The PDK used here is ASAP7 with modified .lib files: the timing, capacitance and power values were changed, while the .lef, .gds and wire RC files are unchanged. All results below are for the modified .lib, and differ from what the original PDK gives.

==> config.mk <==
export PLATFORM = asap7
export DESIGN_NAME = a51_keystream_engine
export DESIGN_NICKNAME = d
export VERILOG_FILES = /design/src/rtl/a51_pkg.sv /design/src/rtl/a51_lfsr.sv /design/src/rtl/a51_keystream_engine.sv
export SDC_FILE = /design/constraint.sdc
export NUM_CORES = 1
export LEC_CHECK = 0
export BUFFER_PORTS_ARGS = -buffer_cell BUFx2_ASAP7_75t_R
export CAP_MARGIN = 20
export CORE_MARGIN = 1
export CORE_UTILIZATION = 50
export CORNER = TC
export CTS_CLUSTER_SIZE = 14
export DETAILED_ROUTE_END_ITERATION = 7
export GPL_TIMING_DRIVEN = 1
export PLACE_DENSITY = 0.71
export SLEW_MARGIN = 10
export SYNTH_ARGS = -nofsm -noshare
export SYNTH_HDL_FRONTEND = slang
export SYNTH_SLANG_ARGS = --single-unit
export TC_NLDM_LIB_FILES = /design/modified/asap7sc7p5t_AO_RVT_TT_nldm_211120.lib /design/modified/asap7sc7p5t_INVBUF_RVT_TT_nldm_220122.lib /design/modified/asap7sc7p5t_OA_RVT_TT_nldm_211120.lib /design/modified/asap7sc7p5t_SIMPLE_RVT_TT_nldm_211120.lib /design/modified/asap7sc7p5t_SEQ_RVT_TT_nldm_220123.lib
export TNS_END_PERCENT = 50
==> constraint.sdc <==
# times in ps, capacitances in fF
create_clock -name C -period 230 [get_ports C]
set_input_delay 34.5 -clock C [delete_from_list [all_inputs] [get_ports C]]
set_output_delay 34.5 -clock C [all_outputs]
set_load 2 [all_outputs]
==> src/rtl/a51_pkg.sv <==
// Shared constants for the A5/1 keystream engine: register geometry, clocking taps,
// phase lengths and the sequencer state encoding.
package a51_pkg;

  localparam int R1_W = 19;
  localparam int R2_W = 22;
  localparam int R3_W = 23;

  localparam logic [R1_W-1:0] R1_TAPS = 19'h7_2000;   // bits 18,17,16,13
  localparam logic [R2_W-1:0] R2_TAPS = 22'h30_0000;  // bits 21,20
  localparam logic [R3_W-1:0] R3_TAPS = 23'h70_0080;  // bits 22,21,20,7

  localparam int R1_CLK = 8;
  localparam int R2_CLK = 10;
  localparam int R3_CLK = 10;

  localparam int KEY_LEN   = 64;
  localparam int FRAME_LEN = 22;
  localparam int MIX_LEN   = 100;
  localparam int OUT_LEN   = 228;

  typedef enum logic [2:0] {
    ST_IDLE      = 3'd0,
    ST_KEYLOAD   = 3'd1,
    ST_FRAMELOAD = 3'd2,
    ST_MIX       = 3'd3,
    ST_OUT       = 3'd4
  } a51_state_e;

endpackage

==> src/rtl/a51_lfsr.sv <==
// One A5/1 shift register: shifts toward the MSB with tap parity (plus load bit) into bit 0.
// clear zeroes the register before the same cycle's shift; msb_next is the MSB after this cycle.
module a51_lfsr
  import a51_pkg::*;
#(
  parameter int              WIDTH   = R1_W,
  parameter logic [WIDTH-1:0] TAPS   = R1_TAPS,
  parameter int              CLK_BIT = R1_CLK
) (
  input  logic clk,
  input  logic rst_n,
  input  logic clear,
  input  logic shift_en,
  input  logic load_bit,
  output logic clk_tap,
  output logic msb_next
);

  logic [WIDTH-1:0] r;
  logic [WIDTH-1:0] base;
  logic [WIDTH-1:0] nxt;

  always_comb begin
    // NOTE: every variable gets its value on every path, so no latch is inferred.
    base = clear ? '0 : r;
    nxt  = {base[WIDTH-2:0], (^(base & TAPS)) ^ load_bit};
  end

  always_ff @(posedge clk or negedge rst_n) begin
    // NOTE: non-blocking assignments for all clocked state avoid ordering races between blocks.
    if (!rst_n) begin
      r <= '0;
    end else if (shift_en) begin
      r <= nxt;
    end
  end

  assign clk_tap  = r[CLK_BIT];
  assign msb_next = shift_en ? nxt[WIDTH-1] : r[WIDTH-1];

endmodule

==> src/rtl/a51_keystream_engine.sv <==
// A5/1 keystream engine driven by phase strobes; illegal strobe patterns freeze and flag SEQERR.
// Build option A51_CIPHER_XOR_EN: DOUT = DATAIN ^ keystream (otherwise DOUT mirrors KS).
module a51_keystream_engine
  import a51_pkg::*;
(
  input  logic C,
  input  logic CLR_N,
  input  logic ENABLE,
  input  logic STAGEONE,
  input  logic STAGETWO,
  input  logic STAGETHREE,
  input  logic OUTPUTSTAGE,
  input  logic KEYBIT,
  input  logic FRAMEBIT,
  input  logic DATAIN,
  output logic KS,
  output logic DOUT,
  output logic DVALID,
  output logic SEQERR
);

  a51_state_e state, state_next;
  logic [3:0] strobes, legal;
  logic       err, go, restart, load, mix, emit, load_bit, maj;
  logic       cb1, cb2, cb3, msb1, msb2, msb3, sh1, sh2, sh3;
  logic       ks_next, dout_next;

  assign strobes = {OUTPUTSTAGE, STAGETHREE, STAGETWO, STAGEONE};

  // Each state accepts its own strobe (hold) and the next phase's strobe (advance).
  always_comb begin
    legal      = 4'b0001;
    state_next = state;
    case (state)
      ST_IDLE:      legal = 4'b0001;
      ST_KEYLOAD:   legal = 4'b0011;
      ST_FRAMELOAD: legal = 4'b0110;
      ST_MIX:       legal = 4'b1100;
      ST_OUT:       legal = 4'b1001;
      default:      legal = 4'b0001;
    endcase
    if (STAGEONE)         state_next = ST_KEYLOAD;
    else if (STAGETWO)    state_next = ST_FRAMELOAD;
    else if (STAGETHREE)  state_next = ST_MIX;
    else if (OUTPUTSTAGE) state_next = ST_OUT;
  end

  assign err     = ENABLE && (!$onehot0(strobes) || ((strobes & ~legal) != 4'b0000));
  assign go      = ENABLE && (strobes != 4'b0000) && !err;
  assign restart = go && STAGEONE && ((state == ST_IDLE) || (state == ST_OUT));
  assign load    = go && (STAGEONE || STAGETWO);
  assign mix     = go && (STAGETHREE || OUTPUTSTAGE);
  assign emit    = go && OUTPUTSTAGE;

  assign load_bit = load && (STAGEONE ? KEYBIT : FRAMEBIT);
  assign maj      = (cb1 & cb2) | (cb1 & cb3) | (cb2 & cb3);
  assign sh1      = load || (mix && (cb1 == maj));
  assign sh2      = load || (mix && (cb2 == maj));
  assign sh3      = load || (mix && (cb3 == maj));
  assign ks_next  = msb1 ^ msb2 ^ msb3;

  a51_lfsr #(.WIDTH(R1_W), .TAPS(R1_TAPS), .CLK_BIT(R1_CLK)) u_r1 (
    .clk(C), .rst_n(CLR_N), .clear(restart), .shift_en(sh1), .load_bit(load_bit),
    .clk_tap(cb1), .msb_next(msb1)
  );

  a51_lfsr #(.WIDTH(R2_W), .TAPS(R2_TAPS), .CLK_BIT(R2_CLK)) u_r2 (
    .clk(C), .rst_n(CLR_N), .clear(restart), .shift_en(sh2), .load_bit(load_bit),
    .clk_tap(cb2), .msb_next(msb2)
  );

  a51_lfsr #(.WIDTH(R3_W), .TAPS(R3_TAPS), .CLK_BIT(R3_CLK)) u_r3 (
    .clk(C), .rst_n(CLR_N), .clear(restart), .shift_en(sh3), .load_bit(load_bit),
    .clk_tap(cb3), .msb_next(msb3)
  );

`ifdef A51_CIPHER_XOR_EN
  assign dout_next = DATAIN ^ ks_next;
`else
  logic unused_datain;
  assign unused_datain = DATAIN;
  assign dout_next     = ks_next;
`endif

  always_ff @(posedge C or negedge CLR_N) begin
    if (!CLR_N) begin
      state  <= ST_IDLE;
      KS     <= 1'b0;
      DOUT   <= 1'b0;
      DVALID <= 1'b0;
      SEQERR <= 1'b0;
    end else begin
      DVALID <= emit;
      if (go) begin
        state <= state_next;
      end
      if (emit) begin
        KS   <= ks_next;
        DOUT <= dout_next;
      end
      // A fresh frame start is the only non-reset way to clear the sticky flag.
      if (err) begin
        SEQERR <= 1'b1;
      end else if (restart) begin
        SEQERR <= 1'b0;
      end
    end
  end

endmodule

==> asap7_excerpts/config.mk <==
# Excerpt of asap7/config.mk
# The design's config.mk overrides what is set with ?=.
export DONT_USE_CELLS          = *x1p*_ASAP7* *xp*_ASAP7*
export DONT_USE_CELLS          += SDF* ICG*
export PLACE_DENSITY ?= 0.60
export MIN_ROUTING_LAYER       ?= M2
export MIN_CLK_ROUTING_LAYER   ?= M4
export MAX_ROUTING_LAYER       ?= M7
==> asap7_excerpts/tech.lef <==
# Excerpt of asap7/lef/asap7_tech_1x_201209.lef
LAYER M1
  TYPE ROUTING ;
  DIRECTION VERTICAL ;
  PITCH 0.036 ;
  WIDTH 0.018 ;
END M1
LAYER M2
  TYPE ROUTING ;
  DIRECTION HORIZONTAL ;
  WIDTH 0.018 ;
  PITCH 0.045 0.036 ;
END M2
LAYER M3
  TYPE ROUTING ;
  DIRECTION VERTICAL ;
  PITCH 0.036 ;
  WIDTH 0.018 ;
END M3
LAYER M4
  TYPE ROUTING ;
  DIRECTION HORIZONTAL ;
  PITCH 0.048 ;
  WIDTH 0.024 ;
END M4
LAYER M5
  TYPE ROUTING ;
  DIRECTION VERTICAL ;
  PITCH 0.048 ;
  WIDTH 0.024 ;
END M5
LAYER M6
  TYPE ROUTING ;
  DIRECTION HORIZONTAL ;
  PITCH 0.064 ;
  WIDTH 0.032 ;
END M6
LAYER M7
  TYPE ROUTING ;
  DIRECTION VERTICAL ;
  PITCH 0.064 ;
  WIDTH 0.032 ;
  TYPE ROUTING ;
  DIRECTION VERTICAL ;
END M7
# Excerpt of asap7/lef/asap7sc7p5t_28_R_1x_220121a.lef
SITE asap7sc7p5t
  CLASS CORE ;
  SIZE 0.054 BY 0.270 ;
END asap7sc7p5t
==> asap7_excerpts/setRC.tcl <==
# Excerpt of asap7/setRC.tcl
# kohm/um and fF/um, for estimates until the routed wires are extracted.
set_layer_rc -layer M2 -resistance 4.62311E-02 -capacitance 1.84542E-01
set_layer_rc -layer M3 -resistance 3.63251E-02 -capacitance 1.53955E-01
set_layer_rc -layer M4 -resistance 2.03083E-02 -capacitance 1.89434E-01
set_layer_rc -layer M5 -resistance 1.93005E-02 -capacitance 1.71593E-01
set_layer_rc -layer M6 -resistance 1.18619E-02 -capacitance 1.76146E-01
set_layer_rc -layer M7 -resistance 1.25311E-02 -capacitance 1.47030E-01
set_wire_rc -signal -resistance 3.23151E-02 -capacitance 1.73323E-01
set_wire_rc -clock -resistance 5.13971E-02 -capacitance 1.44549E-01
==> asap7_excerpts/modified/cells.lib <==
/* modified .lib: these are not the original PDK's values */
/* An excerpt, not the whole library; the values are the modified ones that the flow read. Cells:
   for some kinds of gate, the type with the most total area after synthesis of run 1. Some cells of
   the worst setup path after synthesis of run 1 are included. Delay tables are given for some arcs
   of that path, cut to the rows and columns near its slews and loads. Where several tables fit an
   arc's edges, the slowest sets its delay; tables that set no delay on this path are left out. The
   other tables are samples, cut to their first index points. All files have the units and
   conditions of the first. Everything else is left out. */
/* /design/modified/asap7sc7p5t_AO_RVT_TT_nldm_211120.lib (modified) */
library (asap7sc7p5t_AO_RVT_TT_nldm_211120) {
  delay_model : table_lookup;
  capacitive_load_unit (1,ff);
  leakage_power_unit : "1pW";
  time_unit : "1ps";
  voltage_unit : "1V";
  nom_voltage : 0.7;
  lu_table_template (delay_template_7x7_x1) {
    variable_1 : input_net_transition;
    variable_2 : total_output_net_capacitance;
  }
  cell (AO21x1_ASAP7_75t_R) {
    area : 0.08748;
    leakage_power () {
      value : 192.919;
    }
    pin (Y) {
      direction : output;
      function : "(A1 * A2) + (B)";
      timing () {
        related_pin : "A1";
        timing_sense : positive_unate;
        timing_type : combinational;
        cell_rise (delay_template_7x7_x1) {
          index_1 ("5, 10");
          index_2 ("0.72, 1.44, 2.88");
          values ( \
            "16.1554, 19.3262, 25.0881", \
            "17.2288, 20.3982, 26.1547" \
          );
        }
      }
    }
    pin (A1) {
      direction : input;
      capacitance : 0.556025;
      rise_capacitance : 0.556025;
      fall_capacitance : 0.547479;
    }
    pin (A2) {
      direction : input;
      capacitance : 0.57002;
      rise_capacitance : 0.57002;
      fall_capacitance : 0.56961;
    }
    pin (B) {
      direction : input;
      capacitance : 0.570737;
      rise_capacitance : 0.56451;
      fall_capacitance : 0.570737;
    }
  }
}
/* /design/modified/asap7sc7p5t_INVBUF_RVT_TT_nldm_220122.lib (modified) */
library (asap7sc7p5t_INVBUF_RVT_TT_nldm_211120) {
  lu_table_template (delay_template_7x7_x1) {
    variable_1 : input_net_transition;
    variable_2 : total_output_net_capacitance;
  }
  cell (BUFx2_ASAP7_75t_R) {
    area : 0.0729;
    leakage_power () {
      value : 266.031;
    }
    pin (Y) {
      direction : output;
      function : "A";
    }
    pin (A) {
      direction : input;
      capacitance : 0.55565;
      rise_capacitance : 0.55565;
      fall_capacitance : 0.555599;
    }
  }
  cell (BUFx3_ASAP7_75t_R) {
    area : 0.08748;
    pin (Y) {
      direction : output;
      function : "A";
      timing () {
        related_pin : "A";
        timing_sense : positive_unate;
        timing_type : combinational;
        cell_fall (delay_template_7x7_x1) {
          index_1 ("5, 10, 20");
          index_2 ("2.88, 5.76, 11.52");
          values ( \
            "11.886, 14.254, 18.4435", \
            "12.9568, 15.3239, 19.5276", \
            "15.2689, 17.6229, 21.7199" \
          );
        }
      }
    }
    pin (A) {
      direction : input;
      capacitance : 0.654774;
      rise_capacitance : 0.654774;
      fall_capacitance : 0.654749;
    }
  }
  cell (INVx1_ASAP7_75t_R) {
    area : 0.04374;
    leakage_power () {
      value : 64.9717;
    }
    pin (Y) {
      direction : output;
      function : "!A";
      timing () {
        related_pin : "A";
        timing_sense : negative_unate;
        timing_type : combinational;
        cell_rise (delay_template_7x7_x1) {
          index_1 ("5, 10, 20");
          index_2 ("0.72, 1.44");
          values ( \
            "4.00615, 5.70792", \
            "5.04563, 6.73722", \
            "6.72406, 8.85579" \
          );
        }
      }
    }
    pin (A) {
      direction : input;
      capacitance : 0.619928;
      rise_capacitance : 0.619928;
      fall_capacitance : 0.619647;
    }
  }
}
/* /design/modified/asap7sc7p5t_OA_RVT_TT_nldm_211120.lib (modified) */
library (asap7sc7p5t_OA_RVT_TT_nldm_211120) {
  lu_table_template (delay_template_7x7_x1) {
    variable_1 : input_net_transition;
    variable_2 : total_output_net_capacitance;
  }
  power_lut_template (power_template_7x7_x1) {
    variable_1 : input_transition_time;
    variable_2 : total_output_net_capacitance;
  }
  cell (OAI21x1_ASAP7_75t_R) {
    area : 0.11664;
    leakage_power () {
      value : 280.17;
    }
    pin (Y) {
      direction : output;
      function : "(!A1 * !A2) + (!B)";
      timing () {
        related_pin : "B";
        timing_sense : negative_unate;
        timing_type : combinational;
        when : "(!A1 * A2)";
        cell_rise (delay_template_7x7_x1) {
          index_1 ("10, 20");
          index_2 ("0.72, 1.44");
          values ( \
            "4.25742, 5.16621", \
            "5.63382, 6.87484" \
          );
        }
      }
      internal_power () {
        related_pin : "B";
        when : "(!A1 * A2)";
        rise_power (power_template_7x7_x1) {
          index_1 ("5, 10");
          index_2 ("0.72, 1.44, 2.88");
          values ( \
            "0.22101, 0.223384, 0.227198", \
            "0.214573, 0.218872, 0.220435" \
          );
        }
      }
    }
    pin (A1) {
      direction : input;
      capacitance : 1.17914;
      rise_capacitance : 1.17914;
      fall_capacitance : 1.16287;
    }
    pin (A2) {
      direction : input;
      capacitance : 1.00965;
      rise_capacitance : 1.00965;
      fall_capacitance : 1.00957;
    }
    pin (B) {
      direction : input;
      capacitance : 1.32573;
      rise_capacitance : 1.32346;
      fall_capacitance : 1.32573;
    }
  }
}
/* /design/modified/asap7sc7p5t_SIMPLE_RVT_TT_nldm_211120.lib (modified) */
library (asap7sc7p5t_SIMPLE_RVT_TT_nldm_211120) {
  lu_table_template (delay_template_7x7_x1) {
    variable_1 : input_net_transition;
    variable_2 : total_output_net_capacitance;
  }
  power_lut_template (power_template_7x7_x1) {
    variable_1 : input_transition_time;
    variable_2 : total_output_net_capacitance;
  }
  cell (AND3x1_ASAP7_75t_R) {
    area : 0.08748;
    leakage_power () {
      value : 154.163;
    }
    pin (Y) {
      direction : output;
      function : "(A * B * C)";
      timing () {
        related_pin : "A";
        timing_sense : positive_unate;
        timing_type : combinational;
        cell_rise (delay_template_7x7_x1) {
          index_1 ("5, 10");
          index_2 ("0.72, 1.44, 2.88");
          values ( \
            "18.3987, 21.5759, 27.0095", \
            "19.4872, 22.7041, 28.0753" \
          );
        }
      }
    }
    pin (A) {
      direction : input;
      capacitance : 0.57796;
      rise_capacitance : 0.57732;
      fall_capacitance : 0.57796;
    }
    pin (B) {
      direction : input;
      capacitance : 0.541955;
      rise_capacitance : 0.541955;
      fall_capacitance : 0.530279;
    }
    pin (C) {
      direction : input;
      capacitance : 0.541244;
      rise_capacitance : 0.541244;
      fall_capacitance : 0.528491;
    }
  }
  cell (NAND2x1_ASAP7_75t_R) {
    area : 0.08748;
    leakage_power () {
      value : 216.228;
    }
    pin (Y) {
      direction : output;
      function : "(!A) + (!B)";
      timing () {
        related_pin : "A";
        timing_sense : negative_unate;
        timing_type : combinational;
        cell_rise (delay_template_7x7_x1) {
          index_1 ("5, 10, 20");
          index_2 ("0.72, 1.44");
          values ( \
            "6.12249, 7.87137", \
            "7.13457, 8.94086", \
            "9.29291, 11.0652" \
          );
        }
      }
    }
    pin (A) {
      direction : input;
      capacitance : 0.81195;
      rise_capacitance : 0.81195;
      fall_capacitance : 0.782256;
    }
    pin (B) {
      direction : input;
      capacitance : 0.812071;
      rise_capacitance : 0.810851;
      fall_capacitance : 0.812071;
    }
  }
  cell (NOR2x1_ASAP7_75t_R) {
    area : 0.08748;
    leakage_power () {
      value : 158.381;
    }
    pin (Y) {
      direction : output;
      function : "(!A * !B)";
      timing () {
        related_pin : "A";
        timing_sense : negative_unate;
        timing_type : combinational;
        cell_rise (delay_template_7x7_x1) {
          index_1 ("10, 20");
          index_2 ("0.72, 1.44");
          values ( \
            "10.5931, 13.3707", \
            "12.938, 16.0287" \
          );
        }
      }
    }
    pin (A) {
      direction : input;
      capacitance : 1.0314;
      rise_capacitance : 0.992655;
      fall_capacitance : 1.0314;
    }
    pin (B) {
      direction : input;
      capacitance : 1.0477;
      rise_capacitance : 1.0477;
      fall_capacitance : 1.04515;
    }
  }
  cell (OR3x1_ASAP7_75t_R) {
    area : 0.08748;
    leakage_power () {
      value : 195.597;
    }
    pin (Y) {
      direction : output;
      function : "(A) + (B) + (C)";
      timing () {
        related_pin : "C";
        timing_sense : positive_unate;
        timing_type : combinational;
        cell_fall (delay_template_7x7_x1) {
          index_1 ("5, 10");
          index_2 ("0.72, 1.44");
          values ( \
            "20.6908, 23.3364", \
            "21.5148, 24.1764" \
          );
        }
      }
      internal_power () {
        related_pin : "C";
        rise_power (power_template_7x7_x1) {
          index_1 ("5, 10, 20");
          index_2 ("0.72, 1.44");
          values ( \
            "0.0879045, 0.0915824", \
            "0.0846635, 0.088273", \
            "0.08129, 0.0841124" \
          );
        }
      }
    }
    pin (A) {
      direction : input;
      capacitance : 0.502783;
      rise_capacitance : 0.502783;
      fall_capacitance : 0.501;
    }
    pin (B) {
      direction : input;
      capacitance : 0.470103;
      rise_capacitance : 0.460482;
      fall_capacitance : 0.470103;
    }
    pin (C) {
      direction : input;
      capacitance : 0.470346;
      rise_capacitance : 0.459827;
      fall_capacitance : 0.470346;
    }
  }
  cell (TIEHIx1_ASAP7_75t_R) {
    area : 0.04374;
    leakage_power () {
      value : 0.938211;
    }
    pin (H) {
      direction : output;
      function : "1";
    }
  }
  cell (XNOR2x2_ASAP7_75t_R) {
    area : 0.16038;
    leakage_power () {
      value : 281.479;
    }
    pin (Y) {
      direction : output;
      function : "(A * B) + (!A * !B)";
      timing () {
        related_pin : "B";
        timing_sense : negative_unate;
        timing_type : combinational;
        when : "!A";
        cell_fall (delay_template_7x7_x1) {
          index_1 ("40, 80");
          index_2 ("1.44, 2.88, 5.76");
          values ( \
            "34.5727, 37.5575, 42.4233", \
            "39.1887, 42.1519, 47.0028" \
          );
        }
      }
    }
    pin (A) {
      direction : input;
      capacitance : 1.16719;
      rise_capacitance : 1.16207;
      fall_capacitance : 1.16719;
    }
    pin (B) {
      direction : input;
      capacitance : 1.12842;
      rise_capacitance : 1.12842;
      fall_capacitance : 1.00292;
    }
  }
}
/* /design/modified/asap7sc7p5t_SEQ_RVT_TT_nldm_220123.lib (modified) */
library (asap7sc7p5t_SEQ_RVT_TT_nldm_220123) {
  lu_table_template (delay_template_7x7) {
    variable_1 : input_net_transition;
    variable_2 : total_output_net_capacitance;
  }
  power_lut_template (passive_power_template_7x1) {
    variable_1 : input_transition_time;
  }
  cell (DFFASRHQNx1_ASAP7_75t_R) {
    area : 0.37908;
    leakage_power () {
      value : 403.977;
    }
    pin (QN) {
      direction : output;
      function : "IQN";
      timing () {
        related_pin : "CLK";
        timing_sense : non_unate;
        timing_type : rising_edge;
        cell_rise (delay_template_7x7) {
          index_1 ("5, 10");
          index_2 ("2.88, 5.76");
          values ( \
            "54.6013, 66.4513", \
            "56.0535, 67.9043" \
          );
        }
      }
    }
    pin (CLK) {
      direction : input;
      capacitance : 0.513818;
      rise_capacitance : 0.513818;
      fall_capacitance : 0.511817;
      internal_power () {
        when : "(!D * !RESETN * !SETN * !QN)";
        rise_power (passive_power_template_7x1) {
          index_1 ("5, 10");
          values ( \
            "0.202931, 0.200722" \
          );
        }
      }
    }
    pin (D) {
      direction : input;
      capacitance : 0.623464;
      rise_capacitance : 0.623464;
      fall_capacitance : 0.620218;
    }
    pin (RESETN) {
      direction : input;
      capacitance : 0.821167;
      rise_capacitance : 0.821167;
      fall_capacitance : 0.81843;
    }
    pin (SETN) {
      direction : input;
      capacitance : 1.19819;
      rise_capacitance : 1.19574;
      fall_capacitance : 1.19819;
    }
    ff (IQN,IQNN) {
      clear : "!SETN";
      clocked_on : "CLK";
      next_state : "!D";
      preset : "!RESETN";
    }
  }
}
(results with the modified .lib)
# Word level (Yosys, flattened, before mapping)
# Index checks and enable logic that the tools add are counted.
# Widths: inputs -> output; s select.
op_classes:
  eq_ne: 7
  n_addsub: 3
  div: 0
  shifts: 0
  reduce_logical: 29
  bitwise: 12
  n_mux: 14
  multipliers: 0
  n_lt_le_gt_ge: 1
op_table:
  columns: ["cell", "n"]
  rows:
  - ["$mux 23", 1]
  - ["$reduce_xor 23->1", 1]
  - ["$mux 22", 1]
  - ["$reduce_xor 22->1", 1]
  - ["$mux 19", 1]
  - ["$reduce_xor 19->1", 1]
  - ["$pmux 4 s4", 1]
  - ["$logic_and 1x1->1", 12]
  - ["$mux 3", 4]
  - ["$reduce_bool 4->1", 2]
  - ["$logic_or 1x1->1", 7]
  - ["$eq 3x2->1 const B", 2]
  - ["$mux 1", 6]
  - ["$xor 1x1->1", 5]
  - ["$add 1x1->2", 2]
  - ["$and 4x4->4", 1]
  - ["$not 4->4", 1]
  - ["$add 2x2->3", 1]
  - ["$and 1x1->1", 3]
  - ["$eq 1x1->1", 3]
  - ["$eq 3x1->1 const B", 1]
  - ["$eq 3x3->1 const B", 1]
  - ["$le 3x1->1 const B", 1]
  - ["$logic_not 3->1", 1]
  - ["other kinds (4)", 6]
word_totals:
  reg_bits: 70
  latchBits: 0
  out_inout_bits: 4
  memories: 0
  romBits: 0
  in_bits: 10
  elab_cells: 73
  ram_bits: 0

# Longest topological paths before layout
# Gate-level depths: netlist of run 1.
depth:
  word_depth: 15
  ltp_mapped: 10
  depth_no_buf: 8

# Modules after synthesis
# From an unflattened synthesis of run 1, not the netlist that was laid out.
hier_totals:
  hier_cells: 302
  hier_area_um2: 49.543
modules_own_cells:
  columns: ["module", "cells_per_inst", "instances", "seq_area_each_um2", "area_each_um2"]
  rows:
  - ["a51_lfsr (u_r3)", 87, 1, 8.719, 15.003]
  - ["a51_lfsr (u_r2)", 78, 1, 8.340, 13.982]
  - ["a51_lfsr (u_r1)", 71, 1, 7.203, 12.553]
  - ["a51_keystream_engine", 66, 1, 2.274, 8.004]

# Least setup slack after synthesis of run 1
# No wires, ideal clock.
synth_timing:
  kind: "flip-flop to flip-flop"
  start: "register state[1]"
  end: "register u_r1.r[13]"
  required_time_ps: 213.4
  period_less_slack_ps: 240.9
  stages_incl_launch_ff: 11
  n_path_buf: 3
  setup_time_ps: 16.6
  arrival_time_ps: 224.3
  path_slack_ps: -10.9
  cell_sequence: "DFFASRHQNx1 > XNOR2x2 > OA21x2 > NOR2x1 > OAI21x1 > BUFx6f > OR2x2 > BUFx3 > BUFx4f > OR3x1 > OAI21x1"
synth_between:
  elab_chain_cells: 12
  word_cells_on_any_way: 21
  cone_classes: "eq/ne (4); mux (2); bitwise (2); reduce/logical (13)"
synth_rtl:
  columns: ["element", "line_no", "rtl"]
  rows:
  - ["start, declared", "a51_keystream_engine.sv:22", "a51_state_e state, state_next;"]
  - ["start signal, assigned", "a51_keystream_engine.sv:95", "state <= state_next;"]
  - ["$eq 3x3->1, or another cell as far along", "a51_keystream_engine.sv:34, a51_keystream_engine.sv:50", null]
  - ["$pmux 4 s4", "a51_keystream_engine.sv:34", "case (state)"]
  - ["$not 4->4", "a51_keystream_engine.sv:48", "assign err = ENABLE && (!$onehot0(strobes) || ((strobes & ~legal) != 4'b0000));"]
  - ["$and 4x4->4", "a51_keystream_engine.sv:48", null]
  - ["$reduce_bool 4->1", "a51_keystream_engine.sv:48", null]
  - ["$logic_or 1x1->1", "a51_keystream_engine.sv:48", null]
  - ["$logic_and 1x1->1", "a51_keystream_engine.sv:48", null]
  - ["$logic_not 1->1", "a51_keystream_engine.sv:49", "assign go = ENABLE && (strobes != 4'b0000) && !err;"]
  - ["$logic_and 1x1->1", "a51_keystream_engine.sv:49", null]
  - ["$logic_and 1x1->1, on equally long branches", "a51_keystream_engine.sv:50, a51_keystream_engine.sv:52", null]
  - ["$logic_and 1x1->1, on equally long branches", "a51_keystream_engine.sv:50, a51_keystream_engine.sv:57", null]
  - ["$mux 19 / $logic_or 1x1->1 (equally long branches)", "a51_lfsr.sv:25, a51_keystream_engine.sv:57", null]
  - ["end signal, assigned", "a51_lfsr.sv:34", "r <= nxt;"]
  - ["end, declared", "a51_lfsr.sv:19", "logic [WIDTH-1:0] r;"]
# Several ways; a longest one is shown, not always the timed one.
# A chain may end at the register's enable or synchronous reset.

# Worst setup path after layout of run 1
layout_timing:
  start: "register state[1]"
  end: "register DOUT"
layout_between:
  elab_chain_cells: 15
  word_cells_on_any_way: 33
  cone_classes: "eq/ne (4); mux (7); bitwise (4); reduce/logical (18)"
layout_rtl:
  columns: ["element", "line_no", "rtl"]
  rows:
  - ["$eq 3x3->1, or another cell as far along", "a51_keystream_engine.sv:34, a51_keystream_engine.sv:50", null]
  - ["$pmux 4 s4", "a51_keystream_engine.sv:34", null]
  - ["$not 4->4", "a51_keystream_engine.sv:48", null]
  - ["$and 4x4->4", "a51_keystream_engine.sv:48", null]
  - ["$reduce_bool 4->1", "a51_keystream_engine.sv:48", null]
  - ["$logic_or 1x1->1", "a51_keystream_engine.sv:48", null]
  - ["$logic_and 1x1->1", "a51_keystream_engine.sv:48", null]
  - ["$logic_not 1->1", "a51_keystream_engine.sv:49", null]
  - ["$logic_and 1x1->1", "a51_keystream_engine.sv:49", null]
  - ["$logic_and 1x1->1, on equally long branches", "a51_keystream_engine.sv:50, a51_keystream_engine.sv:52", null]
  - ["$logic_and 1x1->1, on equally long branches", "a51_keystream_engine.sv:50, a51_keystream_engine.sv:57, a51_keystream_engine.sv:58", null]
  - ["$mux 19, or another cell as far along", "a51_lfsr.sv:25", "base = clear ? '0 : r;"]
  - ["$mux 1", "a51_lfsr.sv:39", "assign msb_next = shift_en ? nxt[WIDTH-1] : r[WIDTH-1];"]
  - ["$xor 1x1->1 (2 in a row)", "a51_keystream_engine.sv:60", "assign ks_next = msb1 ^ msb2 ^ msb3;"]
  - ["end signal, assigned", "a51_keystream_engine.sv:99", "DOUT <= dout_next;"]
  - ["end, declared", "a51_keystream_engine.sv:17", "output logic DOUT,"]
# Several ways; a longest one is shown, not always the timed one.

# Cells and area after synthesis of run 1, for the excerpt's cell types
synth_cell_usage:
  columns: ["cell", "n", "area_um2"]
  rows:
  - ["DFFASRHQNx1", 70, 26.536]
  - ["OAI21x1", 61, 7.115]
  - ["OR3x1", 61, 5.336]
  - ["XNOR2x2", 11, 1.764]
  - ["BUFx2", 14, 1.021]
  - ["NAND2x1", 11, 0.962]
  - ["NOR2x1", 10, 0.875]
  - ["INVx1", 15, 0.656]
  - ["AND3x1", 6, 0.525]
  - ["AO21x1", 4, 0.350]
  - ["BUFx3", 3, 0.262]
  - ["TIEHIx1", 1, 0.044]
  - ["other types (15)", 39, 4.753]
  - ["total", 306, 50.199]

# Worst setup path after synthesis of run 1, arc by arc
# No wires, ideal clock.
synth_path_start:
  kind: "flip-flop to flip-flop"
  launch_clk_at_ps: 0.0
synth_path_arcs:
  columns: ["cell", "arc", "edges", "in_slew_ps", "fanout", "output_load_fF", "arc_delay_ps"]
  rows:
  - ["DFFASRHQNx1", "CLK -> QN", "rise -> rise", 0.0, 7, 4.85, 61.2]
  - ["XNOR2x2", "B -> Y", "rise -> fall", 46.8, 1, 0.62, 33.7]
  - ["OA21x2", "A2 -> Y", "fall -> fall", 7.9, 3, 3.70, 16.6]
  - ["NOR2x1", "A -> Y", "fall -> rise", 10.6, 1, 1.32, 13.1]
  - ["OAI21x1", "B -> Y", "rise -> fall", 17.0, 4, 4.48, 12.9]
  - ["BUFx6f", "A -> Y", "fall -> fall", 18.7, 10, 6.34, 14.7]
  - ["OR2x2", "A -> Y", "fall -> fall", 7.6, 1, 0.65, 16.4]
  - ["BUFx3", "A -> Y", "fall -> fall", 6.4, 10, 5.28, 14.1]
  - ["BUFx4f", "A -> Y", "fall -> fall", 10.4, 10, 5.16, 13.7]
  - ["OR3x1", "C -> Y", "fall -> fall", 8.4, 1, 1.33, 23.5]
  - ["OAI21x1", "B -> Y", "fall -> rise", 12.0, 1, 0.62, 4.4]
synth_capture:
  arrival_time_ps: 224.3
  required_time_ps: 213.4
  path_slack_ps: -10.9

(results with the modified .lib)
==> results.md, run 1 <==
- Outcome: finished with violations
- Failing checks: negative setup slack
- CTS root buf: BUFx2
- Multi-input logic area: 21.7 um^2
- Share of layout cells above drive strength 1: 23.3%
- WL M2: 296 um
- Die height: 12.0 um
- IO buf count: 12
- Critical Path Stages: 10
- I/O pin cnt: 14
- CP arrival: 260 ps
- CTS tree: done
- Die width: 12.0 um
- FMAX: 4.31 GHz
- Netlist Area Pre-Place: 50.2 um^2
- Sink Count: 70
- Top-count cell post-synth: DFFASRHQNx1
- Synth area leader: DFFASRHQNx1
- Via count: 3166
- CP peak stage delay: 49 ps
- ANT cells: 0
- Final instance area: 60.2 um^2
- CTS H-tree depth: 3
- Post-synth top area share: 52.9%
- Setup crit end: DOUT$_DFFE_PN0P_
- Share of flip-flops with an asynchronous set or reset: 100%
- Hold Violations, Final: 0
- Net count, final: 417
- Critical Path RT: 258 ps
- CORE AREA: 97.1 um^2
- Die area: 144 um^2
- WL per Instance: 1.60 um
- DP Area: 56.5 um^2
- Final Cycle Share: 101%
- Commonest cells in the netlist: 70 x DFFASRHQNx1, 61 x OAI21x1, 61 x OR3x1
- Gpl congestion: 0.514
- P&R area growth vs syn: 20.0%
- Pin count of the biggest net entering global routing: 71
- Min Tclk post-route: 232 ps
- Fillers: 508
- Crit-path cells: BUFx3, OA211x2, AO31x2, NOR2x2, OAI21x1, BUFx3, OA33x2, XNOR2x1, XNOR2x1, OA21x2
- Worst-Skew Late Latency: 40 ps
- Crit path launch: state[1]$_DFFE_PN0P_
- ANT nets after route: 0
- Max-cap check violation count: 0
- Clock Path Buffers: 2
- Vias in the first global route: 2951
- Drt first pass iters: 3
- Setup violators final: 4
- Setup ws final: -1.90 ps
- Reg-to-reg setup timing slack: -2 ps
- CP Max Fanout: 6
- P_leak: 75.3 nW
- Routed wl M4: 64 um
- Worst-path clk slew: 26 ps
- Initial Util: 51.7%
- Worst-Margin Slew: 133 ps
- Drt via density: 6.54
- R2R depth: 10
- First-pass GRT wire length: 1.34 mm
- Critical path class: register to register
- Residual DRC: 0
- Post-route setup TNS: -4.53 ps
- Number of synthesized register bits: 70
- CP Launch Type: register
- Crit end category: register
- Pwr Density: 20900 nW/um^2
- Detailed-placement wirelength estimate: 512 um
- Synth Warn #: 1
- Synth area leaders: DFFASRHQNx1 53%, OAI21x1 14%, OR3x1 11%
- Cell family with most CP delay: compound AO/OA/AOI/OAI gates
- CTS buffer count: 9
- Total grt overflow: 0
- Worst path bufs/invs: 2
- Slowest cell on crit path: DFFASRHQNx1
- WL M3: 400 um
- Reg2reg end: DOUT$_DFFE_PN0P_
- Routed WL: 773 um
- Unique masters post-synth: 27
- Cell count after synthesis: 306
- Peak VDD IR: 6.48 mV
- Post-synth top flop: DFFASRHQNx1
- 1st-iter DRT viols: 79
- Worst slew margin: 58.4%
- Clk_skew: 4.19 ps
- Sequential Area: 26.5 um^2
- Unrepaired setup endpoints after global routing: true
- Max Slew Vio Count: 0
- Sequential fraction of the synthesis area: 52.9%
- FP Rows: 36
- Worst min path class: primary input to asynchronous set/reset pin
- Syn avg cell area: 0.164 um^2
- GRT Total Usage: 6.78%
- RR Startpoint: state[1]$_DFFE_PN0P_
worst min path at each step:
stage / startpoint / endpoint / slack, ps / depth (start not counted)
6_report: CLR_N / u_r1.r[4]$_DFFE_PN0P_ / 2 / 3
3_5_place_dp: u_r1.r[6]$_DFFE_PN0P_ / u_r1.r[6]$_DFFE_PN0P_ / 43 / 1
5_1_grt: CLR_N / u_r1.r[4]$_DFFE_PN0P_ / 2 / 3
2_1_floorplan: CLR_N / DOUT$_DFFE_PN0P_ / 17 / 0
4_1_cts: CLR_N / u_r1.r[4]$_DFFE_PN0P_ / 8 / 3
3_3_place_gp: u_r3.r[12]$_DFFE_PN0P_ / u_r3.r[12]$_DFFE_PN0P_ / 43 / 1
registers in the layout, summed over array words and instances (netlist names):
register	count
DOUT	1
DVALID	1
SEQERR	1
state	3
u_r1.r	19
u_r2.r	22
u_r3.r	23
kinds of logic after synthesis:
logic type             count (synthesis)  share of synthesized area, %
AND/OR/NAND/NOR                      104                          18.7
AO/OA/AOI/OAI                         84                          19.8
flip-flops                            70                          52.9
buffers and inverters                 34                          4.39
XOR/XNOR                              13                          4.21
other                                  1                        0.0871
worst min-delay path, stage by stage:
cell	delay [ps]
BUFx2	8
BUFx2	10
BUFx10	17
final cells by class:
class                   instances  share of cell area [%]
inverters                      15                    1.09
flip-flops and latches         70                    44.1
multi-input cells             202                    36.1
well taps                      72                    3.49
tie cells                      70                    5.08
clock buffers                  12                    2.74
clock inverters                 4                   0.533
repair buffers                 39                    6.95
layout by cell type (no fill, tap or decap):
cell / synthesis / routed
DFFASRHQNx1: 70 / 70
TIEHIx1: 1 / 70
OAI21x1: 61 / 62
OR3x1: 61 / 61
BUFx2: 14 / 22
BUFx3: 3 / 16
INVx1: 15 / 15
NAND2x1: 11 / 11
XNOR2x2: 11 / 11
OA21x2: 9 / 9
NOR2x1: 10 / 9
AND3x1: 6 / 6
OA211x2: 5 / 5
OR2x2: 7 / 5
BUFx6f: 1 / 5
AO21x1: 4 / 4
BUFx12f: 0 / 3
OR4x1: 2 / 2
NOR2x2: 1 / 2
AND2x2: 2 / 2
NOR3x1: 2 / 2
OA31x2: 2 / 2
OA33x2: 2 / 2
XNOR2x1: 2 / 2
INVx3: 0 / 2
INVx4: 0 / 2
BUFx24: 0 / 2
BUFx4f: 1 / 2
OR5x1: 1 / 1
AO31x2: 1 / 1
AND4x1: 1 / 1
OR2x4: 0 / 1
OR2x6: 0 / 1
BUFx10: 0 / 1
report_power, final:
part           switching (mW)  internal [mW]
Sequential              0.111          0.395
Combinational           0.250          0.220
Clock                   0.144          0.138
repair_timing:
item | 4_1_cts | 5_1_grt
resized for setup | 2 | 12
gates cloned | 1 | 1
pin swaps | 4 | 41
setup buffers | 4 | 4
setup endpoints to repair | 63 | 64
hold buffers | 1 | 0
endpoints found under the hold margin | 7 | 0
layer usage:
| metal | GRT usage [%] | share of wire [%] | vias up |
|---|---|---|---|
| M1 | - | - | 1193 |
| M2 | 15.8 | 38 | 1807 |
| M3 | 13.6 | 52 | 153 |
| M4 | 2.17 | 8.3 | 13 |
| M5 | 1.68 | 1.6 | 0 |
| M6 | 0 | 0 | 0 |
| M7 | 0 | 0 | - |
stage by stage:
| stage | total power, mW | hold WS (ps) | cells | worst slack (ps) | utilization [%] |
|---|---|---|---|---|---|
| 2_1_floorplan | 0.888 | 16.7 | 375 | -4.40 | - |
| 3_3_place_gp | 0.948 | 42.7 | 457 | -6.78 | 58.2 |
| 3_5_place_dp | 0.959 | 43.0 | 457 | -8.17 | 58.2 |
| 4_1_cts | 1.25 | 7.57 | 479 | 0.116 | 60.9 |
| 5_1_grt | 1.31 | 2.43 | 484 | -8.75 | 62.0 |
| 6_report | 1.26 | 2.36 | 484 | -1.90 | 62.0 |
Note: power is estimated with default switching activity, not from simulation.
==> run 2, diff against run 1 <==
--- a/config.mk
+++ b/config.mk
@@ -7,7 +7,7 @@
 export LEC_CHECK = 0
 export BUFFER_PORTS_ARGS = -buffer_cell BUFx2_ASAP7_75t_R
 export CAP_MARGIN = 20
-export CORE_MARGIN = 1
+export CORE_MARGIN = 1.2
 export CORE_UTILIZATION = 50
 export CORNER = TC
 export CTS_CLUSTER_SIZE = 14
(results with the modified .lib)
==> run 2 against run 1 <==
The run still ends with negative setup slack unresolved. Final cell count is 0.21% higher. Clock skew grew 0.35 ps. Register-to-register slack barely moved. Power decreased by 2.2%. Maximum frequency down 0.47%. Die area rose by 6.8%. Setup slack lost 1.1 ps. Core utilization is 0.10 points lower. Combinational power increased by 3%. Critical path type unchanged. Largest cell class unchanged.
==> results.md, run 2 (synthesis gave the netlist of run 1 again) <==
- Sink Count: 70
- R2R depth: 9
- Worst slew margin: 71.7%
- Setup crit end: DOUT$_DFFE_PN0P_
- First-pass GRT wire length: 1.34 mm
- Cts hold-fix bufs: 0
- Hold Violations, Final: 0
- RR Startpoint: state[0]$_DFFE_PN0P_
- Unrepaired setup endpoints after global routing: true
- Max FFs per register: 23
- Pwr Density: 20600 nW/um^2
- Pin count of the biggest net entering global routing: 71
- Detailed-placement wirelength estimate: 505 um
- FMAX: 4.29 GHz
- Setup violators final: 19
- Fillers: 502
- Crit end category: register
- Residual DRC: 0
- 1st-iter DRT viols: 112
- Initial Util: 52.0%
- Outcome: finished with violations
- Most frequent cells in the layout: 70 x DFFASRHQNx1, 70 x TIEHIx1, 61 x OR3x1, 61 x OAI21x1, 22 x BUFx2
- CTS buffer count: 9
- Reg2reg end: DOUT$_DFFE_PN0P_
- Via count: 3140
- Vias in the first global route: 2979
- Clk_skew: 4.54 ps
- CP arrival: 262 ps
- Min Tclk post-route: 233 ps
- CP Max Fanout: 3
- Die width: 12.4 um
- Drt first pass iters: 4
- CORE AREA: 96.6 um^2
- CP Launch Type: register
- Crit path launch: state[0]$_DFFE_PN0P_
- FP Rows: 36
- Net count, final: 418
- P_leak: 73.2 nW
- Worst min path class: primary input to asynchronous set/reset pin
- Max Slew Vio Count: 0
- Largest register by flop count: u_r3.r
- Total power: 1.23 mW
- ANT cells: 0
- Drt via density: 6.47
- Worst-Skew Late Latency: 40 ps
- Worst slack at placement: -5.35 ps
- Final Cycle Share: 101%
- Worst-Margin Slew: 90.5 ps
- Clock Path Buffers: 2
- Placed Cells: 460
- Routed WL: 762 um
- Reg-to-reg setup timing slack: -3 ps
- CTS root buf: BUFx2
- CTS H-tree depth: 3
- ANT nets after route: 0
- Die height: 12.4 um
- Gpl congestion: 0.529
- CTS tree: done
- Critical Path RT: 259 ps
- Max-cap check violation count: 0
- Critical path class: register to register
- Final Instance Count excl. Fillers: 485
- Top flop regs: u_r3.r (23), u_r2.r (22), u_r1.r (19)
- Final Util: 61.9%
- GRT Total Usage: 6.50%
- WL per Instance: 1.57 um
- Worst-path clk slew: 26 ps
- IO buf count: 12
- Share of layout cells above drive strength 1: 24.2%
- Hold slack final: 0.730 ps
- Total grt overflow: 0
- I/O pin cnt: 14
- Setup ws final: -2.99 ps
- Die area: 154 um^2
- Peak VDD IR: 6.41 mV
- Failing checks: negative setup slack
- P&R area growth vs syn: 19.1%
==> run 2: cell count changes in the layout (fill, tap and decap cells not counted), sizes merged <==
| cell | previous run | this run |
|---|---|---|
| INV | 19 | 20 |
| BUF | 51 | 52 |
| OAI21 | 62 | 61 |
==> run 2: metal layers <==
layer / track usage [%] / vias up / routed length, um
M7: 0 / - / 0
M6: 0 / 0 / 0
M5: 2.03 / 0 / 17
M4: 1.57 / 18 / 48
M3: 12.8 / 137 / 386
M2: 15.5 / 1792 / 309
M1: - / 1193 / -
==> run 2: report_power, final <==
| part | internal [mW] | switching, mW |
|---|---|---|
| logic | 0.231 | 0.253 |
| registers | 0.395 | 0.112 |
| clock network | 0.0948 | 0.144 |
| total | 0.721 | 0.510 |
==> run 2: worst max-delay path: stages (launching register included) <==
cell and delay [ps]:
DFFASRHQNx1 53, BUFx3 14, OA211x2 14, AO31x2 31, NOR3x1 18, OA211x2 21
OA33x2 25, XNOR2x1 14, XNOR2x1 19, OA21x2 12
==> run 2: worst min path at each step <==
stage                                startpoint  slack (ps)                     end
final                                     CLR_N         0.7  u_r3.r[17]$_DFFE_PN0P_
after global routing                      CLR_N         0.6  u_r3.r[17]$_DFFE_PN0P_
after CTS                                 CLR_N           4  u_r3.r[17]$_DFFE_PN0P_
after detailed placement  u_r1.r[6]$_DFFE_PN0P_          43   u_r1.r[6]$_DFFE_PN0P_
after global placement    u_r1.r[9]$_DFFE_PN0P_          43   u_r1.r[9]$_DFFE_PN0P_
after floorplan                           CLR_N          17        DOUT$_DFFE_PN0P_
==> run 2: per-stage QoR <==
step	area, um^2	TNS, ps
floorplan	53.6	-45.6
global placement	56.7	-8.56
detailed placement	56.7	-56.1
CTS	59.0	-10.2
global route	59.8	-301
finish	59.8	-13.4
==> run 2: timing repair <==
| item | in CTS | in global routing |
|---|---|---|
| pin swaps | 7 | 39 |
| endpoints found under the setup margin | 63 | 63 |
| setup buffers | 6 | 1 |
| gates resized for setup | 3 | 12 |
| cloned | 0 | 2 |
==> run 2: cell type report <==
class                      count  area, um^2  area share [%]
tie                           70        3.06            5.12
clock inverter                 5       0.423           0.707
sequential                    70        26.5            44.4
inverter                      15       0.656            1.10
tap                           72        2.10            3.51
clock buffer                  11        1.17            1.95
timing repair buffer          41        4.08            6.83
multi-input combinational    201        21.8            36.4
==> run 3, diff against run 2 <==
--- a/config.mk
+++ b/config.mk
@@ -7,6 +7,7 @@
 export LEC_CHECK = 0
 export BUFFER_PORTS_ARGS = -buffer_cell BUFx2_ASAP7_75t_R
 export CAP_MARGIN = 20
+export CORE_ASPECT_RATIO = 1.25
 export CORE_MARGIN = 1.2
 export CORE_UTILIZATION = 50
 export CORNER = TC
(results with the modified .lib)
==> run 3 against run 2 <==
The run still ends with negative setup slack unresolved. Sequential share of layout area grew 0.39 points. Die area is 0.21% higher. Design area is 0.88% lower. Global-route usage up 0.066 points. Sequential power increased by 2%. Critical path type unchanged. Power fell by 3.9%. Non-clock buffer count fell by 6. Setup slack better by 1.6 ps. Combinational power decreased by 6.8%.
==> results.md, run 3 (synthesis gave the netlist of run 1 again) <==
- Outcome: finished with violations
- Most frequent cells in the layout: 70 x DFFASRHQNx1, 70 x TIEHIx1, 61 x OR3x1, 61 x OAI21x1, 15 x INVx1
- Cts hold-fix bufs: 0
- WL per Instance: 1.59 um
- Sink Count: 70
- Worst-Margin Slew: 105 ps
- Net count, final: 412
- P_leak: 71.7 nW
- Share of layout cells above drive strength 1: 22.2%
- Clock Path Buffers: 2
- IO buf count: 12
- Hold slack final: 2.04 ps
- Max FFs per register: 23
- I/O pin cnt: 14
- Multi-input logic area: 21.7 um^2
- P&R area growth vs syn: 18.1%
- Crit end category: register
- CP Launch Type: register
- Fillers: 522
- Critical path class: register to register
- CP Max Fanout: 4
- Residual DRC: 0
- Die area: 155 um^2
- Routing usage on M4: 1.55%
- ANT cells: 0
- CORE AREA: 96.2 um^2
- Peak VDD IR: 6.55 mV
- Max Slew Vio Count: 0
- Via count: 3169
- Pin count of the biggest net entering global routing: 71
- Clk_skew: 2.51 ps
- FMAX: 4.32 GHz
- Worst min path class: primary input to asynchronous set/reset pin
- Worst-Skew Late Latency: 38 ps
- Total power: 1.18 mW
- FP Rows: 40
- Critical Path RT: 255 ps
- Vias in the first global route: 2903
- Hold Violations, Final: 0
- M3 usage: 13.2%
- Max-cap check violation count: 0
- Worst slew margin: 67.1%
- Die height: 13.6 um
- 1st-iter DRT viols: 102
- Drt via density: 6.53
- Setup ws final: -1.34 ps
- Total grt overflow: 0
- Initial Util: 52.2%
- Die width: 11.4 um
- Gpl congestion: 0.511
- Min Tclk post-route: 231 ps
- GRT Total Usage: 6.56%
- Unrepaired setup endpoints after global routing: true
- Drt first pass iters: 3
- Gr busiest metal: M2
- CP arrival: 257 ps
- Detailed-placement wirelength estimate: 518 um
- CTS H-tree depth: 3
- Routed WL: 770 um
- Worst-path clk slew: 14 ps
- Largest register by flop count: u_r3.r
- Failing checks: negative setup slack
- CTS buffer count: 9
- Top flop regs: u_r3.r (23), u_r2.r (22), u_r1.r (19)
- Sequential Area: 26.5 um^2
- Final Cycle Share: 101%
- First-pass GRT wire length: 1.31 mm
- Setup violators final: 1
- Final Util: 61.6%
- CTS tree: done
- M2 usage: 14.6%
- Post-route setup TNS: -1.34 ps
- Pwr Density: 20000 nW/um^2
- CTS root buf: BUFx4
- ANT nets after route: 0
run 3: changes by cell type in the layout (fill, tap and decap cells not counted), sizes merged:
cell | previous run | this run
BUF | 52 | 47
INV | 20 | 17
run 3: worst paths after layout:
| check | from | to | slack [ps] | cells after the start |
|---|---|---|---|---|
| worst max-delay path | state[1]$_DFFE_PN0P_ | DOUT$_DFFE_PN0P_ | -1 | 8 |
| worst min-delay path | CLR_N | u_r3.r[16]$_DFFE_PN0P_ | 2 | 2 |
| worst max register to register | state[1]$_DFFE_PN0P_ | DOUT$_DFFE_PN0P_ | -1 | 8 |
| worst min register to register | u_r2.r[11]$_DFFE_PN0P_ | u_r2.r[11]$_DFFE_PN0P_ | 43 | 1 |
| max in group asynchronous | CLR_N | DVALID$_DFF_PN0_ | 192 | 2 |
| min in group C | ENABLE | SEQERR$_DFFE_PN0P_ | 19 | 2 |
run 3: repair_timing:
action	in CTS	in global routing
setup buffers	1	2
pin swaps	2	25
resized for setup	2	8
gates cloned	0	2
setup endpoints to repair	56	62
run 3: final cells by class:
| class | instances | share of cell area [%] |
|---|---|---|
| clock buffers | 12 | 1.99 |
| clock inverters | 2 | 0.246 |
| inverters | 15 | 1.11 |
| multi-input cells | 201 | 36.7 |
| flip-flops and latches | 70 | 44.8 |
| well taps | 80 | 3.94 |
| tie cells | 70 | 5.17 |
| repair buffers | 35 | 6.10 |
run 3: report_power, final:
part	internal (mW)	switching (mW)	total, mW
Clock	0.0894	0.127	0.217
Sequential	0.398	0.117	0.515
Combinational	0.212	0.239	0.452
Total	0.699	0.484	1.18
run 3: per-layer routing:
layer	wire [um]	part of all wire (%)
M3	419	54
M2	287	37
M4	42	5.5
M7	0	0
M5	21	2.7
M6	0	0
run 3: critical path: stages, from the launching register on:
cell         delay (ps)
DFFASRHQNx1          59
OA211x2              19
AO31x2               31
NOR3x1               17
OA211x2              22
OA33x2               25
XNOR2x1              14
XNOR2x1              19
OA21x2               12
run 3: through the flow:
| step | cell area (um^2) | setup WS [ps] | cells |
|---|---|---|---|
| 3_5_place_dp | 56.9 | -5.16 | 466 |
| 2_1_floorplan | 53.6 | -4.40 | 375 |
| 6_report | 59.3 | -1.34 | 485 |
| 3_3_place_gp | 56.9 | -3.74 | 466 |
| 4_1_cts | 58.4 | -3.10 | 481 |
| 5_1_grt | 59.3 | -6.59 | 485 |
